--- config.mk ---
export PLATFORM = asap7
export DESIGN_NAME = cnt_seq_ctrl
export DESIGN_NICKNAME = d
export VERILOG_FILES = /design/src/rtl/cnt_seq_ctrl.sv
export SDC_FILE = /design/constraint.sdc
export NUM_CORES = 1
export LEC_CHECK = 0
export BUFFER_PORTS_ARGS = -buffer_cell BUFx2_ASAP7_75t_R
export CAP_MARGIN = 20
export CORE_UTILIZATION = 40
export CORNER = TC
export DETAILED_ROUTE_END_ITERATION = 8
export SLEW_MARGIN = 30
export SYNTH_ARGS = -nofsm -noshare
export SYNTH_HDL_FRONTEND = slang
export SYNTH_SLANG_ARGS = --single-unit
--- constraint.sdc ---
# times in ps, capacitances in fF
create_clock -name clk -period 400 [get_ports clk]
set_input_delay 0 -clock clk [delete_from_list [all_inputs] [get_ports clk]]
set_output_delay 0 -clock clk [all_outputs]
set_load 1 [all_outputs]
--- src/rtl/cnt_seq_ctrl.sv ---
// Command sequencer for counter_ud: loads a start value, sets direction, then counts
// rollovers until a programmed target is reached or the command is aborted.
module cnt_seq_ctrl #(
    parameter int unsigned WIDTH  = 4,
    parameter int unsigned WRAP_W = 8
) (
    input  logic              clk,
    input  logic              rst,
    input  logic              cmd_valid,
    output logic              cmd_ready,
    input  logic [WIDTH-1:0]  cmd_load,
    input  logic              cmd_down,
    input  logic [WRAP_W-1:0] cmd_wraps,
    input  logic              abort,
    output logic [WIDTH-1:0]  cnt_load,
    output logic              cnt_load_en,
    output logic              cnt_down,
    input  logic              cnt_rollover,
    input  logic [WIDTH-1:0]  cnt_count,
    output logic              busy,
    output logic              done,
    output logic              aborted,
    output logic [WRAP_W-1:0] wrap_cnt,
    output logic [WIDTH-1:0]  last_count
);

    typedef enum logic [1:0] {
        StIdle,
        StLoad,
        StRun,
        StDone
    } state_e;

    localparam logic [WRAP_W-1:0] WrapMax = '1;
    localparam logic [WRAP_W:0]   WrapOne = {{WRAP_W{1'b0}}, 1'b1};

    state_e            state;
    logic [WRAP_W-1:0] target_q;
    logic [WRAP_W:0]   wrap_next;

    // One extra bit so the target comparison holds even when target is the max value.
    assign wrap_next = {1'b0, wrap_cnt} + WrapOne;
    assign cmd_ready = (state == StIdle);

    always_ff @(posedge clk or posedge rst) begin
        if (rst) begin
            state       <= StIdle;
            target_q    <= '0;
            cnt_load    <= '0;
            cnt_load_en <= 1'b0;
            cnt_down    <= 1'b0;
            busy        <= 1'b0;
            done        <= 1'b0;
            aborted     <= 1'b0;
            wrap_cnt    <= '0;
            last_count  <= '0;
        end else begin
            done        <= 1'b0;
            aborted     <= 1'b0;
            cnt_load_en <= 1'b0;
            unique case (state)
                StIdle: begin
                    if (cmd_valid) begin
                        cnt_load    <= cmd_load;
                        cnt_down    <= cmd_down;
                        target_q    <= cmd_wraps;
                        wrap_cnt    <= '0;
                        cnt_load_en <= 1'b1;
                        busy        <= 1'b1;
                        state       <= StLoad;
                    end
                end
                StLoad: begin
                    // Rollovers seen here belong to the previous free-running count.
                    if (abort) begin
                        aborted    <= 1'b1;
                        busy       <= 1'b0;
                        last_count <= cnt_count;
                        state      <= StIdle;
                    end else if (target_q == '0) begin
                        done       <= 1'b1;
                        busy       <= 1'b0;
                        last_count <= cnt_count;
                        state      <= StDone;
                    end else begin
                        state <= StRun;
                    end
                end
                StRun: begin
                    if (abort) begin
                        aborted    <= 1'b1;
                        busy       <= 1'b0;
                        last_count <= cnt_count;
                        state      <= StIdle;
                    end else if (cnt_rollover) begin
                        if (wrap_cnt != WrapMax) begin
                            wrap_cnt <= wrap_next[WRAP_W-1:0];
                        end
                        if (wrap_next == {1'b0, target_q}) begin
                            done       <= 1'b1;
                            busy       <= 1'b0;
                            last_count <= cnt_count;
                            state      <= StDone;
                        end
                    end
                end
                StDone: begin
                    state <= StIdle;
                end
                default: begin
                    state <= StIdle;
                end
            endcase
        end
    end

endmodule
Word-level counts from Yosys, hierarchy flattened
Index checks and enable logic that the tools add are counted.
{"block": "word_totals", "n_memories": 0, "output_inout_bits": 22, "rom_bits": 0, "latch_bits": 0, "word_cells": 69, "register_bits": 31, "ram_bits": 0, "in_bits": 22}
{"block": "classes", "n_bitwise": 0, "magnitude_cmp": 0, "eq_ne": 12, "n_mul": 0, "add_sub_neg": 1, "n_div": 0, "shifts": 0, "n_reduce_logical": 11, "muxes": 35}
{"operator": "$mux W8", "count": 4}
{"operator": "$mux W4", "count": 5}
{"operator": "$mux W1", "count": 16}
{"operator": "$pmux W8 S2", "count": 1}
{"operator": "$mux W2", "count": 5}
{"operator": "$reduce_and A5 Y1", "count": 2}
{"operator": "$add A8 B1 Y9 const B", "count": 1}
{"operator": "$eq A9 B8 Y1", "count": 1}
{"operator": "$ne A3 B3 Y1 const B", "count": 3}
{"operator": "$logic_not A8 Y1", "count": 1}
{"operator": "$ne A2 B2 Y1 const B", "count": 4}
{"operator": "$ne A8 B8 Y1 const B", "count": 1}
{"operator": "$pmux W2 S4", "count": 1}
{"operator": "$pmux W4 S2", "count": 1}
{"operator": "$eq A2 B2 Y1 const B", "count": 2}
{"operator": "$reduce_and A4 Y1", "count": 1}
{"operator": "$reduce_bool A2 Y1", "count": 2}
{"operator": "$pmux W1 S3", "count": 1}
{"operator": "$reduce_and A3 Y1", "count": 1}
{"operator": "$reduce_bool A3 Y1", "count": 1}
{"operator": "$eq A2 B1 Y1 const B", "count": 1}
{"operator": "$logic_not A2 Y1", "count": 1}
{"operator": "$pmux W1 S2", "count": 1}
{"operator": "$reduce_and A2 Y1", "count": 1}
{"operator": "$reduce_or A2 Y1", "count": 1}

Logic depth before layout (Yosys ltp)
Gate-level depths: netlist (run 1).
{"block": "logic_depth", "ltp_word": 6, "mapped_depth": 8, "ltp_nobuf": 7}

Least setup slack after synthesis (run 1)
Ideal clock, no wire load.
{"block": "synth_timing", "path_kind": "reg2reg", "startpoint": "reg wrap_cnt[1]", "endpoint": "reg busy", "setup_time_ps": 25.1, "setup_slack_ps": 57.0, "required_time_ps": 374.9, "arrival_time_ps": 317.9, "synth_period_minus_slack_ps": 343.0, "stages_incl_launch_ff": 8, "path_cell_list": "DFFASRHQNx1 OR3x2 OR4x2 OR3x1 OA211x2 AO21x2 AO21x1 NAND2x1"}
{"block": "synth_between", "elab_chain_len": 4}
{"item": "start, declared", "line": "23", "rtl": "output logic [WRAP_W-1:0] wrap_cnt,"}
{"item": "start signal, assigned", "line": "97", "rtl": "wrap_cnt <= wrap_next[WRAP_W-1:0];"}
{"item": "$add A8 B1 Y9", "line": "42", "rtl": "assign wrap_next = {1'b0, wrap_cnt} + WrapOne;"}
{"item": "$eq A9 B8 Y1", "line": "99", "rtl": "if (wrap_next == {1'b0, target_q}) begin"}
{"item": "$ne A3 B3 Y1 (no source line)"}
{"item": "$reduce_and A5 Y1 (no source line)"}
{"item": "end signal, assigned", "line": "52", "rtl": "busy <= 1'b0;"}
{"item": "end signal, assigned", "line": "92", "rtl": "busy <= 1'b0;"}
{"item": "end signal, assigned", "line": "101", "rtl": "busy <= 1'b0;"}
{"item": "end, declared", "line": "20", "rtl": "output logic busy,"}
Every way passes these cells.
A chain may end at the register's enable or synchronous reset.

Worst setup path in the final report (run 1)
{"block": "layout_timing", "startpoint": "reg wrap_cnt[0]", "endpoint": "reg last_count[2]"}
{"block": "layout_between", "elab_chain_len": 4}
{"item": "$add A8 B1 Y9", "line": "42"}
{"item": "$eq A9 B8 Y1", "line": "99"}
{"item": "$ne A3 B3 Y1 (no source line)"}
{"item": "$reduce_and A4 Y1 (no source line)"}
{"item": "end signal, assigned", "line": "78", "rtl": "last_count <= cnt_count;"}
{"item": "end signal, assigned", "line": "93", "rtl": "last_count <= cnt_count;"}
{"item": "end signal, assigned", "line": "102", "rtl": "last_count <= cnt_count;"}
{"item": "end, declared", "line": "24", "rtl": "output logic [WIDTH-1:0] last_count"}
Every way passes these cells.

==> results of run 1 <==
## path summary, 6_finish.rpt
check | startpoint | to | slack, ps | cells past startpoint
worst min register to register | target_q[7] | target_q[7] | 63 | 1
max in group asynchronous | rst | wrap_cnt[1] | 359 | 4
worst max-delay path | wrap_cnt[0] | last_count[2] | 21 | 8
min in group asynchronous | rst | target_q[7] | 10 | 4
worst min-delay path | cmd_wraps[2] | target_q[2] | 2 | 4
worst max register to register | wrap_cnt[0] | last_count[2] | 21 | 8
## flip-flops by register name, summed over array words and instances, names as in the netlist
register and cells:
aborted 1, cnt_load 4, busy 1, cnt_load_en 1, cnt_down 1, wrap_cnt 8
target_q 8, done 1, state 2, last_count 4
## kinds of logic after synthesis
| family | after synthesis | synth area share (%) |
|---|---|---|
| buf+inv | 40 | 8.09 |
| other cells | 1 | 0.172 |
| flops | 31 | 46.2 |
| simple gates | 54 | 20.1 |
| xor+xnor | 8 | 5.05 |
| compound gates | 51 | 20.4 |
## cell type report
type / instances / area share, %
Timing Repair Buffer: 99 / 20.3
Inverter: 32 / 3.95
Clock buffer: 8 / 2.00
Tap cell: 58 / 4.73
Tie cell: 31 / 3.79
Sequential cell: 31 / 32.9
Multi-Input combinational cell: 113 / 32.3
## stage by stage
step	utilization (%)	power [W]	setup slack [ps]	hold WS [ps]	area, sq um
finish	57.5	0.000483	20.9	2.47	35.8
CTS	56.4	0.000484	23.4	0.0877	35.0
global placement	50.3	0.000416	38.0	23.8	31.2
detailed placement	50.3	0.000417	29.1	24.2	31.3
global route	57.5	0.000504	12.7	0.415	35.8
floorplan	-	0.000372	57.0	5.87	26.7
## worst register-to-register path, stage by stage, from the launching register on
cell         delay [ps]
DFFASRHQNx1          76
OR3x2                53
OR4x2                62
OR3x1                36
OA211x2              38
AO21x2               37
NAND2x2              22
OA21x2               24
BUFx2                17
## report_power, final
part / internal [W] / leakage, nW / total (W) / switching, W
clock: 0.0000280 / 0.784 / 0.0000577 / 0.0000298
combinational: 0.000144 / 19.7 / 0.000253 / 0.000109
sequential: 0.000139 / 5.33 / 0.000172 / 0.0000325
## layer usage
layer	up-vias	track usage (%)	part of all wire, %
M1	829	-	-
M2	1062	13.0	39
M3	86	12.7	51
M4	30	2.18	6.0
M5	0	2.10	3.8
M6	0	0	0
M7	-	0	0
## cell usage after synthesis
| cell type | n | area share, % |
|---|---|---|
| OR3x1 | 6 | 2.1 |
| OA21x2 | 24 | 9.6 |
| AND3x1 | 10 | 3.4 |
| AOI21x1 | 2 | 0.92 |
| XNOR2x2 | 6 | 3.8 |
| OAI21x1 | 5 | 2.3 |
| TIEHIx1 | 1 | 0.17 |
| AO21x1 | 15 | 5.2 |
| BUFx2 | 7 | 2.0 |
| AND4x1 | 3 | 1.2 |
| OR5x1 | 1 | 0.46 |
| AND2x2 | 5 | 1.7 |
| INVx1 | 32 | 5.5 |
| BUFx6f | 1 | 0.57 |
| OR3x2 | 1 | 0.40 |
| NAND3x1 | 1 | 0.63 |
| OR2x2 | 11 | 3.8 |
| NAND2x2 | 1 | 0.57 |
| NOR3x1 | 1 | 0.63 |
| OA211x2 | 3 | 1.4 |
| AND5x1 | 2 | 0.92 |
| NAND2x1 | 7 | 2.4 |
| OR4x2 | 1 | 0.46 |
| XOR2x2 | 2 | 1.3 |
| AO21x2 | 1 | 0.40 |
| OA22x2 | 1 | 0.57 |
| NOR2x1 | 4 | 1.4 |
| DFFASRHQNx1 | 31 | 46 |
==> flow_summary.json, run 1 <==
{
  "nets": 335,
  "start_util_pct": 40.9,
  "viasPerCell": 5.40,
  "track_usage_pct": 6.16,
  "relSlewSlack_pct": 58.8,
  "cts_max_level": 2,
  "critPathLaunchType": "flop",
  "cts-buffers-inserted": 5,
  "synth_seq_area_share_pct": 46.2,
  "crit_family": "simple AND/OR/NAND/NOR gates",
  "mostFrequentLayoutCell": "BUFx2",
  "synth_seq_cells": 31,
  "rsz0062_at_grt": "false",
  "gp_congestion": 0.511,
  "drt-initial-drc-count": 19,
  "drive_above_1_share_pct": 52.2,
  "die_y_um": 9.97,
  "path_class": "flop to flop",
  "synth.avg_cell_area_sq_um": 0.137,
  "skew_ps": 3.94,
  "ys_warn_count": 1,
  "fillerInstances": 369,
  "irDropWorstVdd_mv": 2.46,
  "synth_cell_types": 28,
  "powerDensity_nw_per_um2": 13500,
  "wl_m4_um": 29,
  "root_buffer": "BUFx2",
  "critical_path_buf_inv_count": 1,
  "dieArea_sq_um": 99.4,
  "hold_viol": 0,
  "grt_pass1_vias": 1900,
  "hold_class": "input port to flop",
  "mostFrequentLayoutCells": "BUFx2 (102), INVx1 (31), DFFASRHQNx1 (31), TIEHIx1 (31), OA21x2 (24)",
  "cts_buffer_depth": 2,
  "fp-row-count": 29,
  "ctsHoldBuffers": 42,
  "worstSkewPairLatency_ps": 50,
  "wl_m3_um": 244,
  "clk_pin_slew_ps": 29,
  "hpwl_um": 340,
  "netlist_area_sq_um": 25.4,
  "tns_ps": 0,
  "fp.dieW_um": 9.97,
  "overflow": 0,
  "cts_tree": "done",
  "syn_to_final_growth_pct": 40.7,
  "cts_setup_buffers": 0,
  "portBuffers": 43,
  "cp_slowest_cell": "DFFASRHQNx1",
  "vias": 2007,
  "wl_per_cell_um": 1.29,
  "worst_slew_pin_slew_ps": 132,
  "cpPeakStageDelay_ps": 76,
  "coreArea_sq_um": 62.2,
  "drtPass1Iterations": 3,
  "remaining_drc_errors": 0,
  "seqCellArea_sq_um": 11.8,
  "drv_slew": 0,
  "cp_max_fo": 7,
  "worst_setup_path_end_kind": "flop",
  "instances_no_fill": 372,
  "cp.required_ps": 434,
  "cp.arrival_ps": 413,
  "grt_pass1_wl_um": 797,
  "boundaryPins": 44,
  "leakagePower_nw": 25.8,
  "fmax_mhz": 2640,
  "grt_max_degree": 32,
  "synthCells": 185,
  "place_inst": 312,
  "multi_input_area_sq_um": 11.6,
  "max-cap-violations": 0,
  "setup_viol": 0,
  "outcome": "finished, final reports clean",
  "diodes": 0,
  "min_period_over_period_pct": 94.8,
  "drt-total-wl_um": 480,
  "crit_chain": "OR3x2 > OR4x2 > OR3x1 > OA211x2 > AO21x2 > NAND2x2 > OA21x2 > BUFx2",
  "ctsResizeCount": 0,
  "ant_nets": 0,
  "clkSinkCount": 31,
  "drt-m2-wl_um": 187,
  "min_period_ps": 379
}
(Power assumes the default switching activity.)
==> run 2: changes to the inputs <==
--- a/config.mk
+++ b/config.mk
@@ -7,9 +7,10 @@
 export LEC_CHECK = 0
 export BUFFER_PORTS_ARGS = -buffer_cell BUFx2_ASAP7_75t_R
 export CAP_MARGIN = 20
-export CORE_UTILIZATION = 40
+export CORE_UTILIZATION = 55
 export CORNER = TC
 export DETAILED_ROUTE_END_ITERATION = 8
+export PLACE_DENSITY = 0.82
 export SLEW_MARGIN = 30
 export SYNTH_ARGS = -nofsm -noshare
 export SYNTH_HDL_FRONTEND = slang
==> constraint.sdc (replaced) <==
# times in ps, capacitances in fF
create_clock -name clk -period 390 [get_ports clk]
set_input_delay 0 -clock clk [delete_from_list [all_inputs] [get_ports clk]]
set_output_delay 0 -clock clk [all_outputs]
set_load 1 [all_outputs]
==> run 2 against run 1 <==
  * Combinational power rose by 12%
  * Routed wire length rose by 9.2%
  * Die area fell by 22%
  * Setup slack got worse by 9.9 ps
  * Final area fell by 0.33%
  * Critical path depth did not move
  * Global-route usage rose by 2.6 points
  * Largest cell class unchanged
  * Critical path type unchanged
==> flow_summary.json, run 2 (synthesis results as in run 1) <==
{
  "grt_max_degree": 32,
  "critPathLaunchType": "flop",
  "worstReg2RegEnd": "last_count[2]",
  "crit_chain": "OR3x2 > OR4x2 > OR3x1 > OA211x2 > AO21x2 > NAND2x2 > OA21x2 > BUFx2",
  "fp.dieW_um": 8.80,
  "clkSinkCount": 31,
  "wl_per_cell_um": 1.44,
  "ant_nets": 0,
  "setup_viol": 0,
  "clk_pin_slew_ps": 33,
  "cp.required_ps": 425,
  "drive_above_1_share_pct": 52.5,
  "place_ws_ps": 34.9,
  "worstSkewPairLatency_ps": 52,
  "crit-reg2reg-launch": "wrap_cnt[0]",
  "worst_slew_pin_slew_ps": 128,
  "nets": 337,
  "boundaryPins": 44,
  "cts_buffer_depth": 2,
  "cts_max_level": 2,
  "hold_viol": 0,
  "place_area_sq_um": 31.1,
  "die_y_um": 8.80,
  "remaining_drc_errors": 0,
  "reg_top3": "target_q x8, wrap_cnt x8",
  "multi_input_area_sq_um": 11.6,
  "vias": 2075,
  "track_usage_pct": 8.79,
  "portBuffers": 43,
  "wl_m4_um": 67,
  "cts_tree": "done",
  "seqCellArea_sq_um": 11.8,
  "outcome": "finished, final reports clean",
  "leakagePower_nw": 26.1,
  "gp_congestion": 0.520,
  "mostFrequentLayoutCells": "BUFx2 (102), INVx1 (31), DFFASRHQNx1 (31), TIEHIx1 (31), OA21x2 (24)",
  "cts_setup_buffers": 0,
  "path_class": "flop to flop",
  "coreArea_sq_um": 43.7,
  "fmax_mhz": 2640,
  "stdcell_area_sq_um": 35.6,
  "setup_ws_ps": 10.9,
  "cp-startpoint": "wrap_cnt[0]",
  "drt-total-wl_um": 524,
  "drtPass1Iterations": 2,
  "rsz0062_at_grt": "false",
  "max-cap-violations": 0,
  "reg2regPathDepth": 8,
  "reg2reg_slack_ps": 11,
  "cp-endpoint": "last_count[2]",
  "irDropWorstVdd_mv": 3.06,
  "fp-row-count": 24,
  "cts-buffers-inserted": 5,
  "hpwl_um": 344,
  "drt-m2-wl_um": 174,
  "wl_m3_um": 260,
  "syn_to_final_growth_pct": 40.3,
  "cp.arrival_ps": 415,
  "mostFrequentLayoutCell": "BUFx2",
  "cp_max_fo": 7,
  "routed.top_layer": "M5",
  "worst_setup_path_end_kind": "flop",
  "cpPeakStageDelay_ps": 77,
  "dieArea_sq_um": 77.4,
  "min_period_ps": 379,
  "drt-initial-drc-count": 21,
  "overflow": 0,
  "skew_ps": 5.15,
  "relSlewSlack_pct": 60.0,
  "start_util_pct": 58.1,
  "fillerInstances": 208,
  "tns_ps": 0,
  "diodes": 0,
  "root_buffer": "BUFx2",
  "min_period_over_period_pct": 97.2,
  "viasPerCell": 5.70,
  "hold_class": "input port to flop",
  "drv_slew": 0,
  "grt_pass1_vias": 2026,
  "grt_pass1_wl_um": 869,
  "cp_slowest_cell": "DFFASRHQNx1",
  "powerDensity_nw_per_um2": 14600
}
==> run 2: stage by stage <==
stage	instances	hold WS (ps)	total power, W	util, %
detailed placement	303	24.6	0.000428	71.0
finish	364	1.18	0.000520	81.5
global route	364	0.541	0.000539	81.5
floorplan	215	5.87	0.000381	-
global placement	303	23.8	0.000425	71.0
CTS	363	0.0151	0.000517	81.3
==> run 2: layout make-up <==
class	instances	area share, %
Clock buffer	7	1.80
Clock inverter	1	0.245
Inverter	32	3.97
Multi-Input combinational cell	113	32.4
Sequential cell	31	33.0
Tap cell	48	3.93
Tie cell	31	3.80
Timing Repair Buffer	101	20.9
==> run 2: worst max-delay path: cells and delay by family (launching register included) <==
kind                   cells  cell delay, ps
AO/OA/AOI/OAI              3              98
AND/OR/NAND/NOR            4             168
flip-flops                 1              77
buffers and inverters      1              17
==> run 2: routing by layer <==
layer	track usage, %	up-vias
M4	3.97	31
M2	17.8	1070
M5	3.25	0
M6	0	0
M1	-	833
M3	18.0	141
M7	0	-
==> run 2: where the power goes <==
group	internal, W	total, W	switching (W)
sequential	0.000143	0.000176	0.0000338
clock	0.0000274	0.0000610	0.0000336
combinational	0.000163	0.000283	0.000119
==> run 2: how the worst min path moves through the flow <==
stage,startpoint,endpoint,cells past startpoint
4_1_cts,cmd_load[0],cnt_load[0],4
6_report,cmd_down,cnt_down,4
5_1_grt,cmd_down,cnt_down,4
2_1_floorplan,cmd_wraps[7],target_q[7],2
3_5_place_dp,cmd_wraps[7],target_q[7],3
3_3_place_gp,cmd_wraps[7],target_q[7],3
==> run 2: what timing repair did <==
action | CTS | global route
endpoints found under the hold margin | 53 | 1
gates resized for setup | 0 | 0
hold buffers | 52 | 1
==> run 3: changes to the inputs <==
==> constraint.sdc (replaced) <==
# times in ps, capacitances in fF
create_clock -name clk -period 390 [get_ports clk]
set_input_delay 39 -clock clk [delete_from_list [all_inputs] [get_ports clk]]
set_output_delay 39 -clock clk [all_outputs]
set_load 1 [all_outputs]
==> run 3 against run 2 <==
  * Power decreased by 6.8%
  * Final area decreased by 11%
  * Global-route usage decreased by 1.4 points
  * Register-to-register slack improved by 17 ps
  * First-iteration DRC count increased by 38%
  * Cell count decreased by 14%
  * Die area unchanged
  * Sequential cell count unchanged
  * Setup slack improved by 17 ps
  * Combinational power decreased by 12%
  * Core utilization decreased by 8.7 points
  * Via count decreased by 12%
  * Largest cell class unchanged
  * Highest routed layer unchanged
==> flow_summary.json, run 3 (synthesis results as in run 1) <==
{
  "outcome": "finished, final reports clean",
  "critPathLaunchType": "flop",
  "clk_pin_slew_ps": 33,
  "drv_slew": 0,
  "critical_path_buf_inv_count": 0,
  "worstSkewPairLatency_ps": 52,
  "portBuffers": 43,
  "place_inst": 303,
  "hpwl_um": 344,
  "hold_viol": 0,
  "vias": 1834,
  "cpPeakStageDelay_ps": 77,
  "skew_ps": 5.07,
  "nets": 285,
  "drtPass1Iterations": 3,
  "cts-buffers-inserted": 5,
  "worst_setup_path_end_kind": "flop",
  "root_buffer": "BUFx2",
  "cp.required_ps": 425,
  "wl_per_cell_um": 1.39,
  "mostFrequentLayoutCell": "BUFx2",
  "min_period_ps": 362,
  "max-cap-violations": 0,
  "overflow": 0,
  "leakagePower_nw": 22.5,
  "gp_congestion": 0.520,
  "path_class": "flop to flop",
  "drt-initial-drc-count": 29,
  "boundaryPins": 44,
  "ant_nets": 0,
  "cts_setup_buffers": 0,
  "dieArea_sq_um": 77.4,
  "drive_above_1_share_pct": 43.2,
  "start_util_pct": 58.1,
  "tns_ps": 0,
  "syn_to_final_growth_pct": 25.4,
  "relSlewSlack_pct": 58.5,
  "hold_class": "input port to flop",
  "drt-total-wl_um": 435,
  "setup_viol": 0,
  "die_y_um": 8.80,
  "multi_input_area_sq_um": 11.6,
  "cp.arrival_ps": 397,
  "instances_no_fill": 312,
  "ctsResizeCount": 0,
  "irDropWorstVdd_mv": 3.27,
  "cts_tree": "done",
  "cts_max_level": 2,
  "cp_max_fo": 7,
  "diodes": 0,
  "coreArea_sq_um": 43.7,
  "cp_slowest_cell": "DFFASRHQNx1",
  "track_usage_pct": 7.34,
  "seqCellArea_sq_um": 11.8,
  "crit_family": "simple AND/OR/NAND/NOR gates",
  "fp-row-count": 24,
  "crit_chain": "OR3x2 > OR4x2 > OR3x1 > OA211x2 > AO21x2 > NAND2x2 > OA21x2",
  "grt_pass1_vias": 1735,
  "cts_buffer_depth": 2,
  "fmax_mhz": 2760,
  "grt_pass1_wl_um": 721,
  "min_period_over_period_pct": 92.9,
  "fp.dieW_um": 8.80,
  "rsz0062_at_grt": "false",
  "remaining_drc_errors": 0,
  "clkSinkCount": 31,
  "grt_max_degree": 32,
  "mostFrequentLayoutCells": "BUFx2 (50), INVx1 (31), DFFASRHQNx1 (31), TIEHIx1 (31), OA21x2 (24)",
  "powerDensity_nw_per_um2": 15200,
  "viasPerCell": 5.88,
  "fillerInstances": 262,
  "reg_top3": "target_q x8, wrap_cnt x8",
  "ctsHoldBuffers": 0,
  "worst_slew_pin_slew_ps": 133
}
-- run 3: cell count changes in the layout (fill, tap and decap cells not counted), sizes merged --
cell,previous run,this run
BUF,108,56
-- run 3: layout make-up --
class,count,area share [%]
tap,48,4.39
inverter,32,4.44
sequential,31,36.9
clock buffer,7,2.01
clock inverter,1,0.275
multi-input combinational,113,36.3
tie,31,4.26
timing repair buffer,49,11.4
-- run 3: where the power goes --
group          internal (W)  switching (W)   total, W  leakage, nW
combinational      0.000140       0.000109   0.000248         16.3
sequential         0.000143      0.0000331   0.000176         5.33
clock             0.0000274      0.0000331  0.0000605        0.819
-- run 3: through the flow --
| step | area [sq um] | hold WS [ps] | total power [W] | worst slack (ps) | util [%] |
|---|---|---|---|---|---|
| floorplan | 26.7 | 44.9 | 0.000381 | 47.0 | - |
| global placement | 31.0 | 62.8 | 0.000425 | 37.8 | 71.0 |
| detailed placement | 31.1 | 63.6 | 0.000428 | 34.9 | 71.0 |
| CTS | 31.8 | 1.35 | 0.000486 | 31.1 | 72.7 |
| global route | 31.9 | 0.180 | 0.000504 | 18.3 | 72.8 |
| finish | 31.9 | 3.60 | 0.000485 | 27.8 | 72.8 |
-- run 3: layer usage --
metal	vias to the layer above	GRT usage [%]	wire length [um]
M7	-	0	0
M6	0	0	0
M5	0	3.42	23
M4	25	4.08	53
M3	114	13.7	197
M2	966	15.1	161
M1	729	-	-
-- run 3: worst paths after layout --
path | start | to | slack (ps) | cells past startpoint
min reg2reg | target_q[7] | target_q[7] | 62 | 1
min in group asynchronous | rst | cnt_load[2] | 11 | 2
max | wrap_cnt[0] | last_count[3] | 28 | 7
max in group asynchronous | rst | wrap_cnt[1] | 345 | 2
min | cmd_wraps[0] | target_q[0] | 4 | 2
max reg2reg | wrap_cnt[0] | last_count[3] | 28 | 7
